**config.mk**
```make
export PLATFORM = ihp-sg13g2
export DESIGN_NAME = apb_master
export DESIGN_NICKNAME = d
export VERILOG_FILES = /design/src/rtl/apb_master.sv
export SDC_FILE = /design/constraint.sdc
export NUM_CORES = 1
export LEC_CHECK = 0
export BUFFER_PORTS_ARGS = -buffer_cell sg13g2_buf_2
export CAP_MARGIN = 20
export CORE_MARGIN = 17
export CORE_UTILIZATION = 35
export DETAILED_ROUTE_END_ITERATION = 8
export PLACE_DENSITY = 0.64
export SYNTH_ARGS = -nofsm -noshare
export SYNTH_HDL_FRONTEND = slang
export SYNTH_SLANG_ARGS = --single-unit
```
**constraint.sdc**
```tcl
create_clock -name pclk -period 1.3 [get_ports pclk]
set_input_delay 0.13 -clock pclk [delete_from_list [all_inputs] [get_ports pclk]]
set_output_delay 0.13 -clock pclk [all_outputs]
set_load 0.02 [all_outputs]
```
**src/rtl/apb_master.sv**
```systemverilog
// APB requester: converts a valid/ready command stream into APB SETUP/ACCESS transfers
// and returns a one-cycle response pulse carrying read data, slave error or watchdog timeout.
module apb_master #(
    parameter int unsigned ADDR_WIDTH = 5,
    parameter int unsigned DATA_WIDTH = 32,
    parameter int unsigned TIMEOUT    = 16
) (
    input  logic                  pclk,
    input  logic                  presetn,
    input  logic                  cmd_valid,
    output logic                  cmd_ready,
    input  logic                  cmd_write,
    input  logic [ADDR_WIDTH-1:0] cmd_addr,
    input  logic [DATA_WIDTH-1:0] cmd_wdata,
    output logic                  rsp_valid,
    output logic [DATA_WIDTH-1:0] rsp_rdata,
    output logic                  rsp_err,
    output logic                  rsp_timeout,
    output logic                  busy,
    output logic                  psel,
    output logic                  penable,
    output logic                  pwrite,
    output logic [ADDR_WIDTH-1:0] paddr,
    output logic [DATA_WIDTH-1:0] pwdata,
    input  logic [DATA_WIDTH-1:0] prdata,
    input  logic                  pready,
    input  logic                  pslverr
);

    typedef enum logic [1:0] {StIdle, StSetup, StAccess} state_e;

    localparam logic [7:0] WaitMax = 8'(TIMEOUT - 1);

    state_e                  state_q;
    logic [7:0]              wait_cnt_q;
    logic                    psel_q;
    logic                    penable_q;
    logic                    pwrite_q;
    logic [ADDR_WIDTH-1:0]   paddr_q;
    logic [DATA_WIDTH-1:0]   pwdata_q;
    logic                    rsp_valid_q;
    logic [DATA_WIDTH-1:0]   rsp_rdata_q;
    logic                    rsp_err_q;
    logic                    rsp_timeout_q;

    always_ff @(posedge pclk or negedge presetn) begin
        if (!presetn) begin
            state_q       <= StIdle;
            wait_cnt_q    <= '0;
            psel_q        <= 1'b0;
            penable_q     <= 1'b0;
            pwrite_q      <= 1'b0;
            paddr_q       <= '0;
            pwdata_q      <= '0;
            rsp_valid_q   <= 1'b0;
            rsp_rdata_q   <= '0;
            rsp_err_q     <= 1'b0;
            rsp_timeout_q <= 1'b0;
        end else begin
            rsp_valid_q <= 1'b0;
            unique case (state_q)
                StIdle: begin
                    if (cmd_valid) begin
                        pwrite_q  <= cmd_write;
                        paddr_q   <= cmd_addr;
                        pwdata_q  <= cmd_write ? cmd_wdata : '0;
                        psel_q    <= 1'b1;
                        penable_q <= 1'b0;
                        state_q   <= StSetup;
                    end
                end
                StSetup: begin
                    penable_q  <= 1'b1;
                    wait_cnt_q <= '0;
                    state_q    <= StAccess;
                end
                StAccess: begin
                    if (pready) begin
                        rsp_valid_q   <= 1'b1;
                        rsp_rdata_q   <= pwrite_q ? '0 : prdata;
                        rsp_err_q     <= pslverr;
                        rsp_timeout_q <= 1'b0;
                        psel_q        <= 1'b0;
                        penable_q     <= 1'b0;
                        state_q       <= StIdle;
                    end else if (wait_cnt_q == WaitMax) begin
                        // Watchdog abort: the slave never answered within the budget.
                        rsp_valid_q   <= 1'b1;
                        rsp_rdata_q   <= '0;
                        rsp_err_q     <= 1'b1;
                        rsp_timeout_q <= 1'b1;
                        psel_q        <= 1'b0;
                        penable_q     <= 1'b0;
                        state_q       <= StIdle;
                    end else begin
                        wait_cnt_q <= wait_cnt_q + 8'd1;
                    end
                end
                default: begin
                    psel_q    <= 1'b0;
                    penable_q <= 1'b0;
                    state_q   <= StIdle;
                end
            endcase
        end
    end

    assign cmd_ready   = (state_q == StIdle);
    assign busy        = (state_q != StIdle);
    assign psel        = psel_q;
    assign penable     = penable_q;
    assign pwrite      = pwrite_q;
    assign paddr       = paddr_q;
    assign pwdata      = pwdata_q;
    assign rsp_valid   = rsp_valid_q;
    assign rsp_rdata   = rsp_rdata_q;
    assign rsp_err     = rsp_err_q;
    assign rsp_timeout = rsp_timeout_q;

endmodule

```
==> impl_metrics.yaml, run 1 <==
setup_path:
  critPathKind: "flop to flop"
  crit_fanout: 8
  critPathSlowestCell: "nor4_2"
  reg2reg_depth: 6
  endpoint_kind: "flop"
  worstReg2RegEnd: "rsp_rdata[29]$_DFFE_PN0P_"
  r2r_slack_ns: 0.15
  crit_buf_inv: 2
  crit_family: "simple AND/OR/NAND/NOR gates"
  crit_chain: "nor4_2 > a21oi_2 > buf_4 > buf_1 > nand2_1 > nand2_1"
  startpoint_type: "flop"
  cp.arrival_ns: 1.32
  crit_path_max_incr_delay_ns: 0.25
  r2r_start: "wait_cnt_q[5]$_DFFE_PN0P_"
  cp.required_ns: 1.47
  crit_top_cell: "nand2_1"
placed_design:
  port-buffer-count: 151
  place_congestion: 0.579
  dp_hpwl_microns: 12300
  dp_cells: 564
die:
  taps: 0
  initial_core_util_pct: 35.9
  fp.dieW_microns: 173
  io_pins: 152
  die_h_microns: 173
  std_cell_rows: 36
  core_sq_um: 18900
  die_area_sq_um: 29900
grt:
  grt_pass1_vias: 3691
  grt_first_pass_wirelength_microns: 24100
  antenna_found_initial: 0
  grt_use_total_pct: 7.01
  grt_start_max_net_pins: 17
  grt.overflow.total: 0
power_and_ir_drop:
  p_seq_share_pct: 48.9
  switching_share_pct: 27.0
  p_clk_share_pct: 25.3
  power_density_nw_per_um2: 1140
  internal_power_mw: 7.81
  comb_power_share_pct: 25.9
  p_switching_mw: 2.89
  leakage_nw: 666
  ir_drop_v: 0.00787
route:
  drtAntennaViolNets: 0
  viasPerCell: 5.61
  drt_iter0_drc: 153
  vias: 3429
  wl_metal3_microns: 8120
  wl_per_cell_microns: 25.4
  dr_wl_metal4_microns: 128
  drt-pass1-iter-count: 4
  wl_metal2_microns: 7260
  drc_errors: 0
  wl_microns: 15500
synthesis:
  yosys.area.top_type: "dfrbpq_1"
  synth_area_leaders: "dfrbpq_1 61%, nand2_1 15%, o21ai_1 5.6%, a22oi_1 5.6%, buf_2 1.6%"
  yosys.area.top_type_share_pct: 60.8
  yosysSeqAreaShare_pct: 60.8
  synth_cell_types: 28
  syn_area_sq_um: 6770
  syn-num-nets: 459
  ys_ff_latch: 84
  syn_avg_cell_area_sq_um: 17.6
  syn-instance-count: 384
  yosysWarnings: 1
outcome:
  status: "complete, but fails checks"
  violations: "fanout limit"
finish:
  antenna_cells: 0
  fin_cells: 611
  nets: 676
  area_growth_pct: 38.9
  fill_cells: 1062
  drive_gt1_share_pct: 29.8
hold_path:
  min_to: "pwdata[10]$_DFFE_PN0P_"
  min_path_type: "primary input to flop"
  hold_depth: 3
  min_from: "cmd_wdata[10]"
timing:
  period_needed_ns: 1.15
  hold_ws_ns: 0.0154
  slew_violations: 0
  post-route-period-util_pct: 88.8
  rsz0062_at_grt: "no"
  relSlewSlack_pct: 88.5
  fmax_ghz: 0.866
  hold_viol_final: 0
  setup_viol: 0
  tns_ns: 0
  drv_fanout: 1
  fin_skew_ns: 0.0113
  worstMarginPinSlew_ns: 0.288
flow_run:
  maxCapViolCount: 0
cts:
  root_buffer: "buf_8"
  clk_latency_ns: 0.30
  cts_sinks: 84
  numCtsBuffers: 17
  cts_tree: "done"
  clockBufferDepth: 2
  htreeDepth: 4
  path_clk_slew_ns: 0.03
-- worst min-delay path, delay by kind of cell --
kind | cells | cell delay, ns
simple gates | 1 | 0.04
buf+inv | 1 | 0.06
compound gates | 1 | 0.05
-- synth_stat cells --
cell type,number
nand2_1,136
dfrbpq_1,84
o21ai_1,42
a22oi_1,35
buf_2,12
inv_1,10
buf_1,9
a21oi_1,6
mux2_1,6
nor2_1,6
nor3_1,6
buf_8,4
nor4_1,4
and2_1,3
nand3_1,3
nand4_1,3
nand2b_1,2
nor2b_1,2
or2_1,2
a21oi_2,1
a221oi_1,1
and4_1,1
buf_4,1
nand3b_1,1
nor2_2,1
nor3_2,1
nor4_2,1
or4_1,1
-- state kept, by name, indices dropped and copies added, names as in the netlist --
| register | flops |
|---|---|
| pwdata | 32 |
| paddr | 5 |
| state_q | 2 |
| rsp_err | 1 |
| rsp_rdata | 32 |
| psel | 1 |
| rsp_timeout | 1 |
| rsp_valid | 1 |
| pwrite | 1 |
| wait_cnt_q | 8 |
-- cells in the final DEF, fill, tap and decap left out, types with 16 or more instances in the layout --
| master | count |
|---|---|
| a22oi_1 | 35 |
| buf_1 | 47 |
| buf_16 | 16 |
| buf_2 | 157 |
| dfrbpq_1 | 84 |
| dlygate4sd3_1 | 17 |
| inv_1 | 22 |
| nand2_1 | 135 |
| o21ai_1 | 42 |
-- through the flow --
step	total power, mW	setup slack [ns]	utilization [%]	instance area, sq um
2_1_floorplan	6.78	0.274	-	6770
3_3_place_gp	7.94	0.165	43.9	8280
3_5_place_dp	8.01	0.116	43.9	8280
4_1_cts	10.8	0.105	49.6	9370
5_1_grt	11.2	0.000162	49.8	9400
6_report	10.7	0.145	49.8	9400
-- area by class of cell --
type	instances	area (sq um)	area share (%)
Sequential cell	84	4120	43.8
Inverter	10	54.4	0.579
Timing Repair Buffer	224	2100	22.3
Clock buffer	17	749	7.97
Clock inverter	12	65.3	0.695
Multi-Input combinational cell	264	2320	24.7
-- how the worst max path moves through the flow --
stage | slack [ns] | endpoint | cells after the start | startpoint
finish | 0.15 | rsp_rdata[29]$_DFFE_PN0P_ | 6 | wait_cnt_q[5]$_DFFE_PN0P_
global route | 0.0002 | rsp_rdata[29]$_DFFE_PN0P_ | 6 | wait_cnt_q[5]$_DFFE_PN0P_
CTS | 0.10 | rsp_rdata[29]$_DFFE_PN0P_ | 5 | state_q[1]$_DFFE_PN0P_
detailed placement | 0.12 | pwdata[20]$_DFFE_PN0P_ | 5 | state_q[1]$_DFFE_PN0P_
global placement | 0.16 | rsp_rdata[28]$_DFFE_PN0P_ | 6 | wait_cnt_q[4]$_DFFE_PN0P_
floorplan | 0.27 | rsp_rdata[10]$_DFFE_PN0P_ | 7 | state_q[1]$_DFFE_PN0P_
-- cell families after synthesis --
| group | after synthesis | synth area share (%) |
|---|---|---|
| flops | 84 | 60.8 |
| simple gates | 173 | 20.1 |
| compound gates | 85 | 12.5 |
| buf+inv | 36 | 4.99 |
| mux | 6 | 1.61 |
-- power by group through the flow --
stage	Sequential (mW)	Clock, mW	Combinational (mW)
3_3_place_gp	5.25	0	2.69
5_1_grt	5.32	2.85	3.04
4_1_cts	5.24	2.76	2.78
6_report	5.23	2.71	2.77
3_5_place_dp	5.25	0	2.76
2_1_floorplan	5.67	0	1.11
-- what timing repair did --
item / in CTS / in global routing
endpoints found under the setup margin: 0 / 17
hold buffers: 17 / 0
setup buffers: 0 / 1
gates resized for setup: 0 / 1
hold endpoints to repair: 17 / 0
-- metal layers --
layer,vias up,share of wire (%),global-route usage [%]
Metal1,1820,-,-
Metal3,47,52,12.8
Metal4,0,0.83,0
Metal5,-,0,0
Metal2,1562,47,15.4
(Power assumes the default switching activity.)
==> run 2, diff against run 1 <==
--- a/config.mk
+++ b/config.mk
@@ -11,4 +11,5 @@
 export CORE_UTILIZATION = 35
 export DETAILED_ROUTE_END_ITERATION = 8
+export GPL_TIMING_DRIVEN = 0
 export PLACE_DENSITY = 0.64
 export SYNTH_ARGS = -nofsm -noshare
==> constraint.sdc (replaced) <==
create_clock -name pclk -period 1.3 [get_ports pclk]
set_input_delay 0.13 -clock pclk [delete_from_list [all_inputs] [get_ports pclk]]
set_output_delay 0.13 -clock pclk [all_outputs]
set_load 0.005 [all_outputs]
==> run 2 against run 1 <==
  * The flow still finishes with violations (fanout limit)
  * Critical path depth grew 3
  * Maximum frequency shrank 5.8%
  * Core utilization grew 1.0 points
  * Sequential power is essentially flat
  * Clock power is essentially flat
  * Total power shrank 3.0%
  * Die area is the same
  * First-iteration DRC count grew 16%
  * Via count grew 3.6%
  * Final area grew 2.0%
  * Flip-flop and latch count is the same
==> impl_metrics.yaml, run 2 (synthesized netlist as in run 1, its figures left out) <==
die:
  io_pins: 152
  initial_core_util_pct: 35.9
  die_h_microns: 173
  die_area_sq_um: 29900
  taps: 0
  fp.dieW_microns: 173
  core_sq_um: 18900
  std_cell_rows: 36
setup_path:
  startpoint_type: "primary input"
  endpoint_kind: "flop"
  cp.required_ns: 1.48
  reg2reg_depth: 7
  critPathKind: "primary input to flop"
  crit_fanout: 8
  cp.arrival_ns: 1.40
timing:
  fin_skew_ns: 0.0104
  period_needed_ns: 1.23
  hold_viol_final: 0
  drv_fanout: 1
  relSlewSlack_pct: 90.2
  setup_slack_ns: 0.0746
  slew_violations: 0
  fmax_ghz: 0.816
  post-route-period-util_pct: 94.3
  setup_viol: 0
  worstMarginPinSlew_ns: 0.245
power_and_ir_drop:
  ir_drop_v: 0.0178
  power_mw: 10.4
  leakage_nw: 655
  power_density_nw_per_um2: 1080
route:
  viasPerCell: 5.66
  wl_microns: 16900
  drc_errors: 0
  vias: 3551
  wl_per_cell_microns: 26.9
  drt-pass1-iter-count: 4
  drtAntennaViolNets: 0
  drt_iter0_drc: 178
placed_design:
  place_congestion: 0.578
  place_ws_ns: -0.161
  dp_hpwl_microns: 13100
  port-buffer-count: 149
outcome:
  status: "complete, but fails checks"
  violations: "fanout limit"
cts:
  root_buffer: "buf_8"
  numCtsBuffers: 17
  cts_sinks: 84
  path_clk_slew_ns: 0.03
  clockBufferDepth: 2
  clk_latency_ns: 0.30
  htreeDepth: 4
  cts_tree: "done"
finish:
  area_growth_pct: 41.7
  fill_cells: 1079
  nets: 692
  drive_gt1_share_pct: 31.6
  antenna_cells: 0
  final_cell_mix: "170 x buf_2, 136 x nand2_1, 82 x dfrbpq_1"
  layout_commonest_cell: "buf_2"
hold_path:
  min_path_type: "primary input to flop"
  hold_depth: 3
grt:
  grt.overflow.total: 0
  grt_first_pass_wirelength_microns: 25500
  grt_pass1_vias: 3662
  antenna_found_initial: 0
  grt_use_total_pct: 7.52
  grt_start_max_net_pins: 17
flow_run:
  maxCapViolCount: 0
run 2: cell type report:
| cell class | count | area (sq um) | share of cell area [%] |
|---|---|---|---|
| Buffer | 26 | 283 | 2.95 |
| Clock buffer | 17 | 749 | 7.81 |
| Clock inverter | 12 | 65.3 | 0.681 |
| Inverter | 10 | 54.4 | 0.568 |
| Multi-Input combinational cell | 264 | 2320 | 24.1 |
| Sequential cell | 84 | 4120 | 43.0 |
| Timing Repair Buffer | 214 | 2000 | 20.9 |
run 2: final timing paths:
check	startpoint	endpoint	slack (ns)
setup / recovery	pready	rsp_rdata[7]$_DFFE_PN0P_	0.07
hold / removal	cmd_wdata[13]	pwdata[13]$_DFFE_PN0P_	0.01
setup reg to reg	wait_cnt_q[4]$_DFFE_PN0P_	rsp_rdata[10]$_DFFE_PN0P_	0.09
hold reg to reg	pwdata[13]$_DFFE_PN0P_	pwdata[13]$_DFFE_PN0P_	0.28
max in group asynchronous	presetn	rsp_rdata[1]$_DFFE_PN0P_	0.47
min in group asynchronous	presetn	pwdata[10]$_DFFE_PN0P_	0.16
run 2: power by group:
part           total, mW  internal [mW]  switching (mW)
clock               2.73           1.87           0.864
sequential          5.21           4.80           0.411
combinational       2.44           1.22            1.22
run 2: what timing repair did:
action	in CTS	in global routing
hold buffers	7	11
cloned	0	0
setup buffers	4	6
pin swaps	3	2
gates resized for setup	3	6
hold endpoints to repair	7	11
setup endpoints to repair	39	40
run 2: stage by stage:
stage / area, sq um / hold WS, ns / std cells / setup TNS (ns) / utilization, %
floorplan: 6770 / 0.227 / 384 / 0 / -
global placement: 8120 / 0.273 / 533 / -10.75 / 43.0
detailed placement: 8390 / 0.276 / 570 / -2.99 / 44.4
CTS: 9360 / 0.000174 / 610 / 0 / 49.6
global route: 9590 / 0.000416 / 627 / -0.00268 / 50.8
finish: 9590 / 0.0120 / 627 / 0 / 50.8
run 2: routing by layer:
| layer | wire (microns) | GRT usage (%) |
|---|---|---|
| Metal3 | 8280 | 13.0 |
| Metal5 | 0 | 0 |
| Metal4 | 221 | 0 |
| Metal2 | 8370 | 17.6 |
run 2: worst max-delay path, stage by stage:
cell	delay, ns
dlygate4sd3_1	0.36
buf_2	0.08
buf_1	0.14
a21oi_2	0.11
buf_2	0.16
buf_2	0.11
buf_1	0.16
nand2_1	0.09
nand2_1	0.04
==> run 3, diff against run 2 <==
Settings changed: CORE_MARGIN 17 to not set, REMOVE_ABC_BUFFERS set to 1.
==> run 3 against run 2 <==
  * The run still ends with fanout limit unresolved
  * Clock skew fell by 0.0050 ns
  * Register-to-register slack barely moved
  * Clock power barely moved
  * Routed wire length barely moved
  * Critical path depth rose by 1
  * Maximum frequency rose by 1.0%
  * Worst hold slack improved by 0.0015 ns
  * Flip-flop and latch count did not move
  * Total power fell by 0.67%
  * Clock-buffer cell count did not move
==> impl_metrics.yaml, run 3 (synthesized netlist as in run 1, its figures left out) <==
placed_design:
  place_congestion: 0.582
  port-buffer-count: 151
  dp_hpwl_microns: 13100
  dpl_cell_area_sq_um: 8260
timing:
  rsz0062_at_grt: "yes"
  drv_fanout: 1
  setup_viol: 0
  relSlewSlack_pct: 90.3
  slew_violations: 0
  fin_skew_ns: 0.00549
  period_needed_ns: 1.21
  worstMarginPinSlew_ns: 0.244
  fmax_ghz: 0.824
  hold_viol_final: 0
  post-route-period-util_pct: 93.3
power_and_ir_drop:
  power_mw: 10.3
  leakage_nw: 658
  ir_drop_v: 0.0108
  power_density_nw_per_um2: 1100
cts:
  cts_tree: "done"
  clk_latency_ns: 0.29
  path_clk_slew_ns: 0.03
  cts_sinks: 84
  root_buffer: "buf_8"
  numCtsBuffers: 17
  clockBufferDepth: 2
  htreeDepth: 4
setup_path:
  crit_fanout: 8
  startpoint_type: "flop"
  crit_family: "buffers and inverters"
  r2r_slack_ns: 0.09
  cp.required_ns: 1.48
  crit_path_max_incr_delay_ns: 0.20
  crit_chain: "buf_8 > nand2b_2 > buf_8 > buf_4 > nor3_2 > buf_2 > buf_4 > buf_4 > a22oi_1 > nand2_1"
  critPathSlowestCell: "dfrbpq_2"
  critPathKind: "flop to flop"
  crit_buf_inv: 6
  cp.arrival_ns: 1.39
  endpoint_kind: "flop"
  crit_top_cell: "buf_4"
finish:
  fin_area_sq_um: 9410
  nets: 678
  area_growth_pct: 39.1
  drive_gt1_share_pct: 30.5
  layout_commonest_cell: "buf_2"
  antenna_cells: 0
  fill_cells: 1100
  final_cell_mix: "155 x buf_2, 135 x nand2_1, 82 x dfrbpq_1"
die:
  fp.dieW_microns: 174
  die_area_sq_um: 30300
  io_pins: 152
  initial_core_util_pct: 35.9
  die_h_microns: 174
  taps: 0
  core_sq_um: 18900
  std_cell_rows: 36
outcome:
  status: "complete, but fails checks"
  violations: "fanout limit"
grt:
  antenna_found_initial: 0
  grt_use_total_pct: 7.46
  grt_start_max_net_pins: 17
  grt_first_pass_wirelength_microns: 25600
  grt.overflow.total: 0
  grt_pass1_vias: 3611
route:
  drt_iter0_drc: 206
  vias: 3492
  viasPerCell: 5.70
  drt-pass1-iter-count: 4
  wl_metal3_microns: 8360
  wl_metal2_microns: 8230
  dr_wl_metal4_microns: 281
  wl_microns: 16900
  drc_errors: 0
  drtAntennaViolNets: 0
  top_layer: "Metal4"
  wl_per_cell_microns: 27.5
hold_path:
  min_path_type: "primary input to flop"
flow_run:
  maxCapViolCount: 0
## run 3: changes by cell type in the layout (fill, tap and decap cells not counted), sizes merged
cell	delta
buf	-8
dlygate4sd3	-6
## run 3: area by class of cell
type                       count  area (sq um)  share of cell area [%]
sequential                    84          4120                    43.8
multi-input combinational    264          2320                    24.7
timing repair buffer         226          2100                    22.3
clock buffer                  17           749                    7.96
clock inverter                12          65.3                   0.694
inverter                      10          54.4                   0.578
## run 3: routing by layer
layer / vias up / track usage [%]
Metal1: 1825 / -
Metal2: 1611 / 17.2
Metal3: 56 / 12.9
Metal4: 0 / 0.194
Metal5: - / 0
## run 3: power breakdown
group | total (mW) | switching, mW | internal, mW
sequential | 5.21 | 0.412 | 4.80
combinational | 2.38 | 1.19 | 1.19
clock | 2.71 | 0.847 | 1.87
total | 10.3 | 2.45 | 7.86
## run 3: repair_timing
action,4_1_cts,5_1_grt
setup buffers,2,6
endpoints found under the setup margin,65,43
pin swaps,1,1
hold buffers,7,5
hold endpoints to repair,7,5
resized for setup,18,6
## run 3: per-stage QoR
stage | instances | setup WS (ns) | hold slack [ns] | util, % | TNS (ns)
2_1_floorplan | 358 | -0.754 | 0.202 | - | -47.58
3_3_place_gp | 509 | -1.78 | 0.270 | 41.6 | -113.64
3_5_place_dp | 565 | -0.601 | 0.276 | 43.8 | -17.64
4_1_cts | 602 | 0.00470 | 0.00108 | 49.1 | 0
5_1_grt | 613 | -0.0102 | 0.000489 | 49.9 | -0.0102
6_report | 613 | 0.0868 | 0.0135 | 49.9 | 0
## run 3: worst reg2reg max path, stage by stage, from the launching register on
cell      delay (ns)
dfrbpq_2        0.20
buf_8           0.09
nand2b_2        0.06
buf_8           0.10
buf_4           0.10
nor3_2          0.07
buf_2           0.11
buf_4           0.12
buf_4           0.12
a22oi_1         0.07
nand2_1         0.05
## run 3: worst paths after layout
| check | start | to | cells after the start |
|---|---|---|---|
| min | cmd_wdata[6] | pwdata[6]$_DFFE_PN0P_ | 3 |
| max | state_q[1]$_DFFE_PN0P_ | rsp_rdata[27]$_DFFE_PN0P_ | 10 |
| max in group asynchronous | presetn | rsp_rdata[12]$_DFFE_PN0P_ | 5 |
| min reg2reg | pwdata[1]$_DFFE_PN0P_ | pwdata[1]$_DFFE_PN0P_ | 2 |
| max reg2reg | state_q[1]$_DFFE_PN0P_ | rsp_rdata[27]$_DFFE_PN0P_ | 10 |
| min in group asynchronous | presetn | rsp_rdata[8]$_DFFE_PN0P_ | 3 |
